===== src/rtl/inner_inner_delay_unit_pkg.sv =====
// Shared types and defaults for the innermost two-lane delay unit.
// Every lane carries data_t payloads through DEPTH elastic stages.
package inner_inner_delay_unit_pkg;

   localparam int WIDTH = 5;
   localparam int DEPTH = 3;

   typedef logic [WIDTH-1:0] data_t;

   typedef struct packed {
      logic  valid;
      data_t data;
   } stage_t;

endpackage


===== src/rtl/inner_inner_delay_unit_if.sv =====
// Ready/valid channel carrying one lane's payload.
// The master drives data/valid and the slave drives ready.
interface inner_inner_delay_unit_if;
   import inner_inner_delay_unit_pkg::*;

   data_t data;
   logic  valid;
   logic  ready;

   modport master (output data, output valid, input ready);
   modport slave  (input data, input valid, output ready);

endinterface


===== src/rtl/inner_inner_delay_unit_delay_lane.sv =====
// One lossless elastic delay lane: DEPTH stages with registered outputs.
// A stage advances whenever any stage downstream of it has room.
module delay_lane #(
   parameter int WIDTH = 5,
   parameter int DEPTH = 3
) (
   input  logic             clk,
   input  logic             rst,
   input  logic [WIDTH-1:0] in_data,
   input  logic             in_valid,
   output logic             in_ready,
   output logic [WIDTH-1:0] out_data,
   output logic             out_valid,
   input  logic             out_ready
);

   logic [DEPTH-1:0] valid_q;
   logic [DEPTH-1:0] valid_d;
   logic [DEPTH-1:0] stage_ready;
   logic [WIDTH-1:0] data_q [DEPTH];
   logic [WIDTH-1:0] data_d [DEPTH];
   logic             ready_acc;

   // Accumulate readiness from the output end so no signal depends on itself.
   always_comb begin
      ready_acc   = out_ready;
      stage_ready = '0;
      for (int i = DEPTH - 1; i >= 0; i--) begin
         ready_acc      = ready_acc | ~valid_q[i];
         stage_ready[i] = ready_acc;
      end
   end

   always_comb begin
      valid_d = valid_q;
      for (int i = 0; i < DEPTH; i++) begin
         data_d[i] = data_q[i];
      end
      if (stage_ready[0]) begin
         valid_d[0] = in_valid;
         data_d[0]  = in_data;
      end
      for (int i = 1; i < DEPTH; i++) begin
         if (stage_ready[i]) begin
            valid_d[i] = valid_q[i-1];
            data_d[i]  = data_q[i-1];
         end
      end
   end

   always_ff @(posedge clk or posedge rst) begin
      if (rst) begin
         valid_q <= '0;
         for (int i = 0; i < DEPTH; i++) begin
            data_q[i] <= '0;
         end
      end else begin
         valid_q <= valid_d;
         for (int i = 0; i < DEPTH; i++) begin
            data_q[i] <= data_d[i];
         end
      end
   end

   assign in_ready  = stage_ready[0];
   assign out_valid = valid_q[DEPTH-1];
   assign out_data  = data_q[DEPTH-1];

endmodule


===== src/rtl/inner_inner_delay_unit.sv =====
// Innermost delay unit: two independent elastic delay lanes, 0->0 and 1->1.
module inner_inner_delay_unit
   import inner_inner_delay_unit_pkg::*;
(
   input logic                      CLK,
   input logic                      ASYNCRESET,
   inner_inner_delay_unit_if.slave  INPUT_0,
   inner_inner_delay_unit_if.slave  INPUT_1,
   inner_inner_delay_unit_if.master OUTPUT_0,
   inner_inner_delay_unit_if.master OUTPUT_1
);

   delay_lane #(
      .WIDTH (WIDTH),
      .DEPTH (DEPTH)
   ) u_lane_0 (
      .clk       (CLK),
      .rst       (ASYNCRESET),
      .in_data   (INPUT_0.data),
      .in_valid  (INPUT_0.valid),
      .in_ready  (INPUT_0.ready),
      .out_data  (OUTPUT_0.data),
      .out_valid (OUTPUT_0.valid),
      .out_ready (OUTPUT_0.ready)
   );

   delay_lane #(
      .WIDTH (WIDTH),
      .DEPTH (DEPTH)
   ) u_lane_1 (
      .clk       (CLK),
      .rst       (ASYNCRESET),
      .in_data   (INPUT_1.data),
      .in_valid  (INPUT_1.valid),
      .in_ready  (INPUT_1.ready),
      .out_data  (OUTPUT_1.data),
      .out_valid (OUTPUT_1.valid),
      .out_ready (OUTPUT_1.ready)
   );

endmodule


===== src/flat_wrapper.sv =====
// flat-port wrapper written by rule: the top's interface ports become plain ports
module inner_inner_delay_unit_flat import inner_inner_delay_unit_pkg::*;
  (CLK, ASYNCRESET, INPUT_0_data, INPUT_0_valid, INPUT_0_ready, INPUT_1_data, INPUT_1_valid, INPUT_1_ready, OUTPUT_0_data, OUTPUT_0_valid, OUTPUT_0_ready, OUTPUT_1_data, OUTPUT_1_valid, OUTPUT_1_ready);
  inner_inner_delay_unit_if INPUT_0_i ();
  inner_inner_delay_unit_if INPUT_1_i ();
  inner_inner_delay_unit_if OUTPUT_0_i ();
  inner_inner_delay_unit_if OUTPUT_1_i ();
  input logic CLK;
  input logic ASYNCRESET;
  input wire logic [$bits(INPUT_0_i.data)-1:0] INPUT_0_data;
  input wire logic [$bits(INPUT_0_i.valid)-1:0] INPUT_0_valid;
  output wire logic [$bits(INPUT_0_i.ready)-1:0] INPUT_0_ready;
  input wire logic [$bits(INPUT_1_i.data)-1:0] INPUT_1_data;
  input wire logic [$bits(INPUT_1_i.valid)-1:0] INPUT_1_valid;
  output wire logic [$bits(INPUT_1_i.ready)-1:0] INPUT_1_ready;
  output wire logic [$bits(OUTPUT_0_i.data)-1:0] OUTPUT_0_data;
  output wire logic [$bits(OUTPUT_0_i.valid)-1:0] OUTPUT_0_valid;
  input wire logic [$bits(OUTPUT_0_i.ready)-1:0] OUTPUT_0_ready;
  output wire logic [$bits(OUTPUT_1_i.data)-1:0] OUTPUT_1_data;
  output wire logic [$bits(OUTPUT_1_i.valid)-1:0] OUTPUT_1_valid;
  input wire logic [$bits(OUTPUT_1_i.ready)-1:0] OUTPUT_1_ready;
  assign INPUT_0_i.data = INPUT_0_data;
  assign INPUT_0_i.valid = INPUT_0_valid;
  assign INPUT_0_ready = INPUT_0_i.ready;
  assign INPUT_1_i.data = INPUT_1_data;
  assign INPUT_1_i.valid = INPUT_1_valid;
  assign INPUT_1_ready = INPUT_1_i.ready;
  assign OUTPUT_0_data = OUTPUT_0_i.data;
  assign OUTPUT_0_valid = OUTPUT_0_i.valid;
  assign OUTPUT_0_i.ready = OUTPUT_0_ready;
  assign OUTPUT_1_data = OUTPUT_1_i.data;
  assign OUTPUT_1_valid = OUTPUT_1_i.valid;
  assign OUTPUT_1_i.ready = OUTPUT_1_ready;
  inner_inner_delay_unit u_core (.CLK(CLK), .ASYNCRESET(ASYNCRESET), .INPUT_0(INPUT_0_i), .INPUT_1(INPUT_1_i), .OUTPUT_0(OUTPUT_0_i), .OUTPUT_1(OUTPUT_1_i));
endmodule

===== config.mk =====
export PLATFORM = ihp-sg13g2
export DESIGN_NAME = inner_inner_delay_unit_flat
export DESIGN_NICKNAME = d
export VERILOG_FILES = /design/src/rtl/inner_inner_delay_unit_pkg.sv /design/src/rtl/inner_inner_delay_unit_if.sv /design/src/rtl/inner_inner_delay_unit_delay_lane.sv /design/src/rtl/inner_inner_delay_unit.sv /design/src/flat_wrapper.sv
export SDC_FILE = /design/constraint.sdc
export NUM_CORES = 1
export LEC_CHECK = 0
export BUFFER_PORTS_ARGS = -buffer_cell sg13g2_buf_2
export CORE_UTILIZATION = 55
export CTS_CLUSTER_SIZE = 5
export DETAILED_ROUTE_END_ITERATION = 6
export PLACE_DENSITY = 0.9
export SETUP_SLACK_MARGIN = 0.2
export SKIP_CTS_REPAIR_TIMING = 1
export SLEW_MARGIN = 10
export SYNTH_ARGS = -nofsm -noshare
export SYNTH_HDL_FRONTEND = slang
export SYNTH_SLANG_ARGS = --single-unit
export TNS_END_PERCENT = 1

===== constraint.sdc =====
create_clock -name CLK -period 3.3 [get_ports CLK]
set_clock_uncertainty 0.2 [all_clocks]
set_input_delay 0.165 -clock CLK [delete_from_list [all_inputs] [get_ports CLK]]
set_output_delay 0.165 -clock CLK [all_outputs]
set_load 0.1 [all_outputs]

# Word-level counts from Yosys, hierarchy flattened

Cells that the tools add are included.

Flip-flop bits (word level): 36
Output and inout port bits: 14
Bits of input ports: 16
Logic and storage cells: 24

Bitwise gates (word level): 12

Operators with widths:

| cell             | number |
|---|---|
| 1-bit inverter   | 6 |
| 1-bit bitwise OR | 6 |

# Logic depth before layout (Yosys ltp)

Gate-level depths: netlist of the first run.

Depth after elaboration: 4
Gate-level depth with buffers: 4
Gate-level depth less buffers: 3

# Modules after synthesis

Synthesis of the first run repeated with hierarchy kept, for this count alone.

Cell total of the unflattened synthesis: 96
Area total of the unflattened synthesis: 2591.0 sq um

By module, submodules not included:

| module     | cells an instance | times used | area an instance (sq um) | sequential area each (sq um) |
|---|---|---|---|---|
| delay_lane | 48                | 2          | 1295.5                   | 881.8 |

# Worst setup path before layout of the first run

Ideal clock, no wire load.

Path kind: reg-to-output
Start: register u_core.u_lane_1.valid_q[2]
End: output port INPUT_1_ready
Arrival: 1.182 ns
Setup slack: 1.753 ns
Required time: 2.935 ns
Stages on the path, launching flop included: 5
Cell sequence: dfrbpq_1 nand3b_1 buf_4 nor2_2 inv_1

Word-level cells in the longest chain between the ends: 4

RTL lines:

| item                          | RTL line                                | RTL |
|---|---|---|
| from (decl)                   | inner_inner_delay_unit_delay_lane.sv:17 | `logic [DEPTH-1:0] valid_q;` |
| from (signal assigned)        | inner_inner_delay_unit_delay_lane.sv:58 | `valid_q <= valid_d;` |
| 1-bit inverter                | inner_inner_delay_unit_delay_lane.sv:29 | `ready_acc = ready_acc \| ~valid_q[i];` |
| 1-bit bitwise OR (3 in a row) | inner_inner_delay_unit_delay_lane.sv:29 |  |
| to (decl)                     | flat_wrapper.sv:15                      | `output wire logic [$bits(INPUT_1_i.ready)-1:0] INPUT_1_ready;` |

Every way passes these cells.

# Worst setup path after layout of the first run

Same ends and word-level chain as after synthesis.

==> summary.md, run 1 <==
| Metric | Value |
|---|---|
| Layout cell share with drive strength beyond 1 | 33.3% |
| Final TNS setup | 0 ns |
| VDD IR max | 0.00272 V |
| Tap cells | 0 |
| Initial antenna violation count | 0 |
| Synth Register Bits | 36 |
| Least-Margin Pin Slew | 0.352 ns |
| Gpl congestion | 0.492 |
| Synth Instances | 95 |
| Vias in the first global route | 823 |
| Critical path class | reg2out |
| Grt ovf | 0 |
| Synthesis-to-layout area growth | 18.6% |
| Initial Util | 59.0% |
| Leak | 0.109 uW |
| Pwr/cell area | 340 mW/mm^2 |
| WL Metal3 | 1520 um |
| WHS Endpoint | u_core.u_lane_1.valid_q[2] |
| Reg2reg end | u_core.u_lane_1.data_q[13] |
| Fmax | 597 MHz |
| Metal4 routed WL | 47 um |
| Post-route clock period utilization | 50.7% |
| GR Util All Layers | 5.00% |
| Critical Path Source Type | flip-flop |
| Antenna Nets Post-Route | 0 |
| Port buffer count | 29 |
| CP max FO | 7 |
| # DRC | 0 |
| Largest delay share family, worst path | simple AND/OR/NAND/NOR gates |
| Final net count | 155 |
| Crit-path max cell delay | 0.33 ns |
| Final Max Slew Viols | 0 |
| Pins over their fanout limit | 0 |
| Vias per inst | 5.74 |
| Post-Route WL | 3700 um |
| Worst skew pair latency | 0.23 ns |
| Critical Path Sink Type | primary output |
| Clock sink total | 36 |
| Die X | 104 um |
| I/O pins | 30 |
| Hold_sp | OUTPUT_1_ready |
| DRT Pass-1 Iters | 3 |
| Final setup fails | 0 |
| DP HPWL | 2730 um |
| Outcome | finished, final reports clean |
| Area of the core | 0.00438 mm^2 |
| Worst EP arrival | 1.31 ns |
| Slew Limit Headroom | 86.0% |
| RSZ-0062 raised after global routing | no |
| WP data required | 2.93 ns |
| Hold Fails Final Rpt | 0 |
| Mean Syn Cell Area | 27.2 um^2 |
| Ranking of synthesized cells by area | dfrbpq_1 68%, mux2_1 18%, mux2_2 3.9% |
| First-pass GRT wire length | 5480 um |
| CTS Buf Count | 9 |
| CP Cell Sequence | nand3b_1 > nor2_2 > inv_1 > buf_2 |
| Worst Reg-to-Reg Cells | 3 |
| Clk slew on worst S/H paths | 0.05 ns |
| Full die area | 0.0107 mm^2 |
| Hold Path Class | in2reg |
| Max Buffers Root-to-Sink | 2 |
| H-tree levels | 3 |
| Crit-path slowest cell | nand3b_1 |
| CTS tree | done |
| Routed len/inst | 26.2 um |
| Top cell type by total area after synthesis | dfrbpq_1 |
| Synth warn | 1 |
| Placement Rows | 17 |
| Min Clock Period, post-route | 1.67 ns |
| Post-Syn Area | 0.00258 mm^2 |
| Netlist cell types | 17 |
| Metal2 WL | 2130 um |
| Initial DRC count | 42 |
| Reg2reg setup slack | 1.96 ns |
| Hold Crit Depth | 3 |
| Vias | 809 |
| Fin Hold WS | 0.0156 ns |
| Largest net degree at the start of global routing | 9 |
| Clk root buf | buf_2 |
| Syn nets | 111 |
| Chip height | 104 um |
| N_diodes | 0 |
| Worst path bufs/invs | 2 |
| Critical R2R Launch | u_core.u_lane_1.valid_q[2] |
| Total of max-cap violations | 0 |
| Post-synth top area share | 68.3% |
| Seq/Total Area, Yosys | 68.3% |
==> metrics by stage <==
step	std cells	power [uW]	setup slack, ns	instance area, um^2	utilization (%)
after floorplan	95	859	1.75	2580	-
after global placement	116	886	1.88	2770	63.1
after detailed placement	116	893	1.85	2770	63.1
after CTS	129	1040	1.62	2870	65.5
after global routing	141	1080	1.50	3060	70.0
final	141	1040	1.63	3060	70.0
==> power by group <==
group          switching (uW)  internal, uW
sequential               24.0           655
clock                    92.5          57.3
combinational             142          71.4
total                     259           784
==> layout make-up <==
type / count / area [um^2]
Multi-Input combinational cell: 43 / 688
Clock buffer: 9 / 81.6
Clock inverter: 4 / 21.8
Timing Repair Buffer: 45 / 488
Fill cell: 174 / 1320
Sequential cell: 36 / 1760
Inverter: 4 / 21.8
==> layout by cell type, fill, tap and decap left out <==
master and count:
and3_1 1, buf_1 4, buf_2 38, dfrbpq_1 36
dlygate4sd3_1 12, inv_1 8, mux2_1 25, mux2_2 5
nand2_1 1, nand2_2 1, nand2b_1 4, nand2b_2 1
nand3b_1 1, nor2_2 1, nor2b_1 1, or2_1 1
or2_2 1
==> routing by layer <==
layer / part of all wire, % / global-route usage (%)
Metal2: 58 / 13.4
Metal3: 41 / 7.40
Metal4: 1.3 / 0
Metal5: 0 / 0
==> synth_stat cells <==
library cell and n:
buf_4 1, nand2_1 1, nor2b_1 1, buf_1 10
and3_1 1, nand2_2 1, or2_1 1, mux2_2 5
inv_1 4, nand2b_2 1, buf_8 1, nand2b_1 4
dfrbpq_1 36, nor2_2 1, mux2_1 25, or2_2 1
nand3b_1 1
==> kinds of logic (layout without fill, tap and decap cells) <==
group                  count (synthesis)  after routing  share of synthesized area, %
buffers and inverters                 16             62                          5.13
DFF                                   36             36                          68.3
muxes                                 30             30                          21.4
and+or+nand+nor                       13             13                          5.20
==> sequential cells by signal, summed over array words and instances, names as in the netlist <==
signal,flops
u_core.u_lane_0.valid_q,3
u_core.u_lane_1.out_data,5
u_core.u_lane_0.data_q,10
u_core.u_lane_1.data_q,10
u_core.u_lane_0.out_data,5
u_core.u_lane_1.valid_q,3
==> worst max-delay path by stage <==
| stage | to | slack [ns] | startpoint | cells past startpoint |
|---|---|---|---|---|
| final | INPUT_1_ready | 1.63 | u_core.u_lane_1.valid_q[2] | 4 |
| after global routing | INPUT_1_ready | 1.50 | u_core.u_lane_1.valid_q[2] | 4 |
| after CTS | INPUT_1_ready | 1.62 | u_core.u_lane_1.valid_q[2] | 4 |
| after detailed placement | INPUT_1_ready | 1.85 | OUTPUT_1_ready | 5 |
| after global placement | INPUT_1_ready | 1.88 | OUTPUT_1_ready | 5 |
| after floorplan | INPUT_1_ready | 1.75 | u_core.u_lane_1.valid_q[2] | 4 |
==> worst min-delay path, stage by stage <==
cell	delay [ns]
buf_2	0.06
nand2b_2	0.12
nand2b_1	0.07
Power figures use the tool's default switching activity.
==> run 2: changes to the inputs <==
--- a/config.mk
+++ b/config.mk
@@ -6,10 +6,10 @@
 export NUM_CORES = 1
 export LEC_CHECK = 0
 export BUFFER_PORTS_ARGS = -buffer_cell sg13g2_buf_2
-export CORE_UTILIZATION = 55
+export CORE_UTILIZATION = 48
 export CTS_CLUSTER_SIZE = 5
 export DETAILED_ROUTE_END_ITERATION = 6
-export PLACE_DENSITY = 0.9
+export PLACE_DENSITY = 0.84
 export SETUP_SLACK_MARGIN = 0.2
 export SKIP_CTS_REPAIR_TIMING = 1
 export SLEW_MARGIN = 10
==> constraint.sdc (replaced) <==
create_clock -name CLK -period 1.5 [get_ports CLK]
set_clock_uncertainty 0.2 [all_clocks]
set_input_delay 0.075 -clock CLK [delete_from_list [all_inputs] [get_ports CLK]]
set_output_delay 0.075 -clock CLK [all_outputs]
set_load 0.1 [all_outputs]
==> summary.md, run 2 (synthesis gave the netlist of run 1 again) <==
| Metric | Value |
|---|---|
| Outcome | finished with violations |
| Failing checks | hold timing |
| # DRC | 0 (unchanged) |
| Final net count | 161 (+3.9%) |
| Pins over their fanout limit | 0 (unchanged) |
| Area of the core | 0.00524 mm^2 (+20%) |
| Final Max Slew Viols | 0 (unchanged) |
| Slew Limit Headroom | 91.0% (+5.0 points) |
| Critical path class | reg2out |
| N_diodes | 0 (unchanged) |
| CP max FO | 7 (unchanged) |
| Synthesis-to-layout area growth | 23.0% |
| Power share of the combinational group | 19.8% (-0.7 points) |
| Initial antenna violation count | 0 (unchanged) |
| Sw frac | 23.8% (-1.0 points) |
| Clk pwr share | 18.2% (+3.8 points) |
| Metal4 routed WL | 23 um (-51%) |
| Stages on worst setup path | 4 (unchanged) |
| Worst path bufs/invs | 2 (unchanged) |
| Post-route clock period utilization | 86.1% |
| Min Clock Period, post-route | 1.29 ns |
| Hold Path Class | in2async |
| Metal2 WL | 2070 um (-2.7%) |
| Hold Fails Final Rpt | 3 (+3) |
| Largest delay share family, worst path | simple AND/OR/NAND/NOR gates |
| CTS Buf Count | 9 (unchanged) |
| Die X | 108 um (+4.7%) |
| WL Metal3 | 1580 um (+3.9%) |
| Post-Place Cells | 118 (+1.7%) |
| Worst Reg-to-Reg Cells | 4 (+1) |
| Worst EP arrival | 1.02 ns (-0.29 ns) |
| Total of max-cap violations | 0 (unchanged) |
| First-pass GRT wire length | 5480 um (unchanged) |
| Final TNS setup | 0 ns (unchanged) |
| Routed len/inst | 25.0 um (-4.7%) |
| Grt ovf | 0 (unchanged) |
| Net Switching | 574 uW (+120%) |
| Worst skew pair latency | 0.21 ns (-0.02 ns) |
| Placement Rows | 19 (+2) |
| Clk slew on worst S/H paths | 0.04 ns (about the same) |
| Largest net degree at the start of global routing | 9 (unchanged) |
| WP data required | 1.22 ns (-1.71 ns) |
| Final setup fails | 0 (unchanged) |
| Non-Filler Instances | 147 (+4.3%) |
| Vias in the first global route | 825 (+0.24%) |
| Chip height | 108 um (+4.7%) |
| Max Buffers Root-to-Sink | 2 (unchanged) |
| RSZ-0062 raised after global routing | yes |
| Most frequent cells in the layout | 35 x dfrbpq_1, 29 x buf_2, 25 x mux2_1 |
| Vias | 838 (+3.6%) |
| Vias per inst | 5.70 (-0.64%) |
| Clk root buf | buf_4 |
| Top flop regs | u_core.u_lane_0.data_q: 10 flops, u_core.u_lane_1.data_q: 10 flops |
| Initial Util | 49.3% (-9.7 points) |
| Tap cells | 0 (unchanged) |
| Crit-path slowest cell | and3_2 |
| Fin Hold WS | -0.00989 ns (-0.0255 ns) |
| H-tree levels | 3 (unchanged) |
| Leak | 0.155 uW (+43%) |
| Clock sink total | 36 (unchanged) |
| Final core occ | 60.7% (-9.3 points) |
| Post-Route WL | 3680 um (-0.60%) |
| Critical Path Sink Type | primary output |
| Gpl congestion | 0.491 (about the same) |
| I/O pins | 30 (unchanged) |
| Least-Margin Pin Slew | 0.227 ns (-0.125 ns) |
| CTS tree | done |
| VDD IR max | 0.00339 V (+25%) |
| Fmax | 774 MHz |
| CP Cell Sequence | nor2b_1 > and3_2 > inv_1 > buf_2 |
| Initial DRC count | 35 (-17%) |
| Commonest non-fill, non-tap cell in the layout | dfrbpq_1 |
| Crit-path max cell delay | 0.23 ns (-0.10 ns) |
| Full die area | 0.0117 mm^2 (+9.5%) |
| DRT Pass-1 Iters | 4 (+1) |
| Pwr/cell area | 759 mW/mm^2 (+120%) |
| DP HPWL | 2660 um (-2.4%) |
| Port buffer count | 29 (unchanged) |
| Layout cell share with drive strength beyond 1 | 34.0% (+0.68 points) |
| Sequential power share | 62.0% (-3.1 points) |
| P_int | 1840 uW (+130%) |
| Overall power | 2410 uW (+130%) |
| Critical Path Source Type | flip-flop |
| GR Util All Layers | 4.37% (-0.63 points) |
| Antenna Nets Post-Route | 0 (unchanged) |
run 2: through the flow:
| stage | instance area [um^2] | setup slack, ns |
|---|---|---|
| 2_1_floorplan | 2590 | 0.119 |
| 3_3_place_gp | 2780 | 0.427 |
| 3_5_place_dp | 2780 | 0.408 |
| 4_1_cts | 2940 | 0.173 |
| 5_1_grt | 3180 | 0.156 |
| 6_report | 3180 | 0.208 |
run 2: cell type report:
cell class	instances	area [um^2]
fill	246	2060
sequential	36	1770
multi-input combinational	43	688
timing repair buffer	51	550
clock buffer	9	131
inverter	4	23.6
clock inverter	4	21.8
run 2: path summary, 6_finish.rpt:
check / start / end / slack (ns)
hold / removal: ASYNCRESET / u_core.u_lane_0.valid_q[0] / -0.01
hold reg to reg: u_core.u_lane_1.valid_q[1] / u_core.u_lane_1.valid_q[2] / 0.08
setup / recovery: u_core.u_lane_0.valid_q[2] / INPUT_0_ready / 0.21
setup reg to reg: u_core.u_lane_0.valid_q[2] / u_core.u_lane_0.valid_q[1] / 0.25
min in group CLK: OUTPUT_0_ready / u_core.u_lane_0.valid_q[2] / 0.01
max in group asynchronous: ASYNCRESET / u_core.u_lane_0.data_q[9] / 0.82
run 2: worst register-to-register path, stage by stage, from the launching register on:
cell,delay [ns]
dfrbpq_2,0.19
nor2b_1,0.13
nand2_2,0.14
dlygate4sd3_1,0.43
nand2b_1,0.04
run 2: power groups by stage:
stage               sequential (uW)  clock (uW)  combinational (uW)
detailed placement             1510           0                 455
global route                   1510         486                 499
finish                         1500         440                 477
CTS                            1500         444                 456
global placement               1500           0                 445
floorplan                      1500           0                 386
run 2: routing by layer:
| metal | up-vias | track usage, % | part of all wire, % |
|---|---|---|---|
| Metal5 | - | 0 | 0 |
| Metal1 | 442 | - | - |
| Metal2 | 387 | 12.2 | 56 |
| Metal3 | 9 | 6.11 | 43 |
| Metal4 | 0 | 0 | 0.63 |
==> run 3: changes to the inputs <==
--- a/config.mk
+++ b/config.mk
@@ -6,10 +6,12 @@
 export NUM_CORES = 1
 export LEC_CHECK = 0
 export BUFFER_PORTS_ARGS = -buffer_cell sg13g2_buf_2
+export CAP_MARGIN = 10
 export CORE_UTILIZATION = 48
 export CTS_CLUSTER_SIZE = 5
 export DETAILED_ROUTE_END_ITERATION = 6
 export PLACE_DENSITY = 0.84
+export REMOVE_ABC_BUFFERS = 1
 export SETUP_SLACK_MARGIN = 0.2
 export SKIP_CTS_REPAIR_TIMING = 1
 export SLEW_MARGIN = 10
==> summary.md, run 3 (synthesis gave the netlist of run 1 again) <==
| Metric | Value |
|---|---|
| Outcome | finished with violations |
| Failing checks | hold timing |
| Critical R2R Launch | u_core.u_lane_1.valid_q[2] |
| Clk slew on worst S/H paths | 0.04 ns (about the same) |
| GR Util All Layers | 4.45% (+0.087 points) |
| Power share of the combinational group | 19.9% (about the same) |
| Area of the core | 0.00524 mm^2 (unchanged) |
| Routed len/inst | 27.3 um (+9.1%) |
| # DRC | 0 (unchanged) |
| Overall power | 2400 uW (-0.37%) |
| Critical Path Source Type | flip-flop |
| Worst skew pair latency | 0.21 ns (about the same) |
| Post-Route WL | 3980 um (+8.3%) |
| Largest delay share family, worst path | simple AND/OR/NAND/NOR gates |
| Full die area | 0.0117 mm^2 (unchanged) |
| Critical Path Sink Type | primary output |
| Critical path class | reg2out |
| Worst EP arrival | 1.02 ns (about the same) |
| Clk root buf | buf_4 |
| Vias per inst | 5.72 (+0.32%) |
| Crit-path slowest cell | and3_2 |
| Hold_sp | OUTPUT_0_ready |
| Tap cells | 0 (unchanged) |
| Antenna Nets Post-Route | 0 (unchanged) |
| Worst path bufs/invs | 2 (unchanged) |
| Synthesis-to-layout area growth | 22.6% |
| DP HPWL | 2890 um (+8.4%) |
| CTS Buf Count | 9 (unchanged) |
| CP Cell Sequence | nor2b_2 > and3_2 > inv_1 > buf_4 |
| DRT Pass-1 Iters | 3 (-1) |
| GRT Metal2 Usage | 12.4% (+0.16 points) |
| Sw frac | 23.6% (-0.20 points) |
| Non-Filler Instances | 146 (-0.68%) |
| CTS tree | done |
| Max Buffers Root-to-Sink | 2 (unchanged) |
| Initial antenna violation count | 0 (unchanged) |
| Hold Path Class | in2reg |
| I/O pins | 30 (unchanged) |
| Die X | 108 um (unchanged) |
| Largest net degree at the start of global routing | 9 (unchanged) |
| RSZ-0062 raised after global routing | yes |
| Initial DRC count | 32 (-8.6%) |
| Fmax | 775 MHz (about the same) |
| Least-Margin Pin Slew | 0.228 ns (+0.000858 ns) |
| First-pass GRT wire length | 5590 um (+2.0%) |
| Pwr/cell area | 759 mW/mm^2 (about the same) |
| H-tree levels | 3 (unchanged) |
| WP data required | 1.22 ns (about the same) |
| Crit-path max cell delay | 0.24 ns (about the same) |
| Fillers | 246 (unchanged) |
| Pins over their fanout limit | 0 (unchanged) |
| Commonest non-fill, non-tap cell in the layout | dfrbpq_1 |
| N_diodes | 0 (unchanged) |
| Placement Rows | 19 (unchanged) |
| VDD IR max | 0.00257 V (-24%) |
| Most frequent cells in the layout | 36 x dfrbpq_1, 28 x buf_2, 25 x mux2_1 |
| Chip height | 108 um (unchanged) |
| P_int | 1840 uW (-0.10%) |
| Sequential power share | 62.4% (+0.4 points) |
| Post-Place Cells | 119 (+0.85%) |
| Slew Limit Headroom | 90.9% (about the same) |
| Leak | 0.155 uW (about the same) |
| Clock sink total | 36 (unchanged) |
| CP startpoint | u_core.u_lane_0.valid_q[2] |
| Clk pwr share | 17.7% (-0.5 points) |
| Gpl congestion | 0.502 (+2.1%) |
| GR Metal3 Demand/Resource | 6.29% (+0.18 points) |
| Final net count | 160 (-0.62%) |
| Vias in the first global route | 819 (-0.73%) |
| Initial Util | 49.3% (unchanged) |
| CP max FO | 7 (unchanged) |
| Top flop regs | u_core.u_lane_0.data_q: 10 flops, u_core.u_lane_1.data_q: 10 flops |
| Net Switching | 567 uW (-1.2%) |
| Final setup fails | 0 (unchanged) |
| Post-route clock period utilization | 86.0% (about the same) |
| Vias | 835 (-0.36%) |
| Final Max Slew Viols | 0 (unchanged) |
| Metal4 Track Usage GR | 0% (unchanged) |
| Hold Fails Final Rpt | 1 (-2) |
| Reg2reg setup slack | 0.36 ns (+0.11 ns) |
| Grt ovf | 0 (unchanged) |
| Fin Hold WS | -0.0383 ns (-0.0284 ns) |
| Total of max-cap violations | 0 (unchanged) |
| Port buffer count | 29 (unchanged) |
| Min Clock Period, post-route | 1.29 ns (-0.00105 ns) |
| Layout cell share with drive strength beyond 1 | 33.6% (-0.45 points) |
| Busiest grt layer | Metal2 |
run 3: cell type report:
cell class	count	area (um^2)	area share, %
clock buffer	9	131	4.12
clock inverter	4	21.8	0.687
inverter	4	21.8	0.687
multi-input combinational	43	691	21.8
sequential	36	1760	55.7
timing repair buffer	50	539	17.0
run 3: worst register-to-register path: cells and delay by family, from the launching register on:
family | cells | stage delay, ns
flops | 1 | 0.21
buf+inv | 1 | 0.17
simple gates | 2 | 0.25
mux | 1 | 0.20
run 3: final timing paths:
path                                                    to  cells after the start
min in group asynchronous       u_core.u_lane_0.valid_q[0]                      2
worst min-delay path            u_core.u_lane_0.valid_q[1]                      4
max in group asynchronous       u_core.u_lane_1.valid_q[0]                      3
worst min register to register  u_core.u_lane_0.valid_q[1]                      1
worst max register to register  u_core.u_lane_1.data_q[14]                      4
worst max-delay path                         INPUT_0_ready                      4
run 3: power by group through the flow:
stage,logic [uW],clock network (uW),registers [uW]
final,479,425,1500
after global routing,498,473,1510
after global placement,447,0,1500
after floorplan,141,0,1720
after detailed placement,455,0,1510
after CTS,457,436,1500
run 3: routing by layer:
metal | vias up | wire (um)
Metal1 | 440 | -
Metal2 | 388 | 2500
Metal3 | 7 | 1470
Metal4 | 0 | 18
Metal5 | - | 0
run 3: metrics by stage:
| stage | worst slack (ns) | hold WS (ns) | TNS (ns) | util, % | area [um^2] |
|---|---|---|---|---|---|
| 2_1_floorplan | -0.203 | -0.0162 | -0.708 | - | 2470 |
| 6_report | 0.210 | -0.0383 | 0 | 60.5 | 3170 |
| 4_1_cts | 0.0901 | -0.167 | 0 | 56.1 | 2940 |
| 3_5_place_dp | 0.382 | 0.0501 | 0 | 53.2 | 2790 |
| 3_3_place_gp | 0.422 | 0.0524 | 0 | 53.2 | 2790 |
| 5_1_grt | 0.145 | -0.0254 | 0 | 60.5 | 3170 |
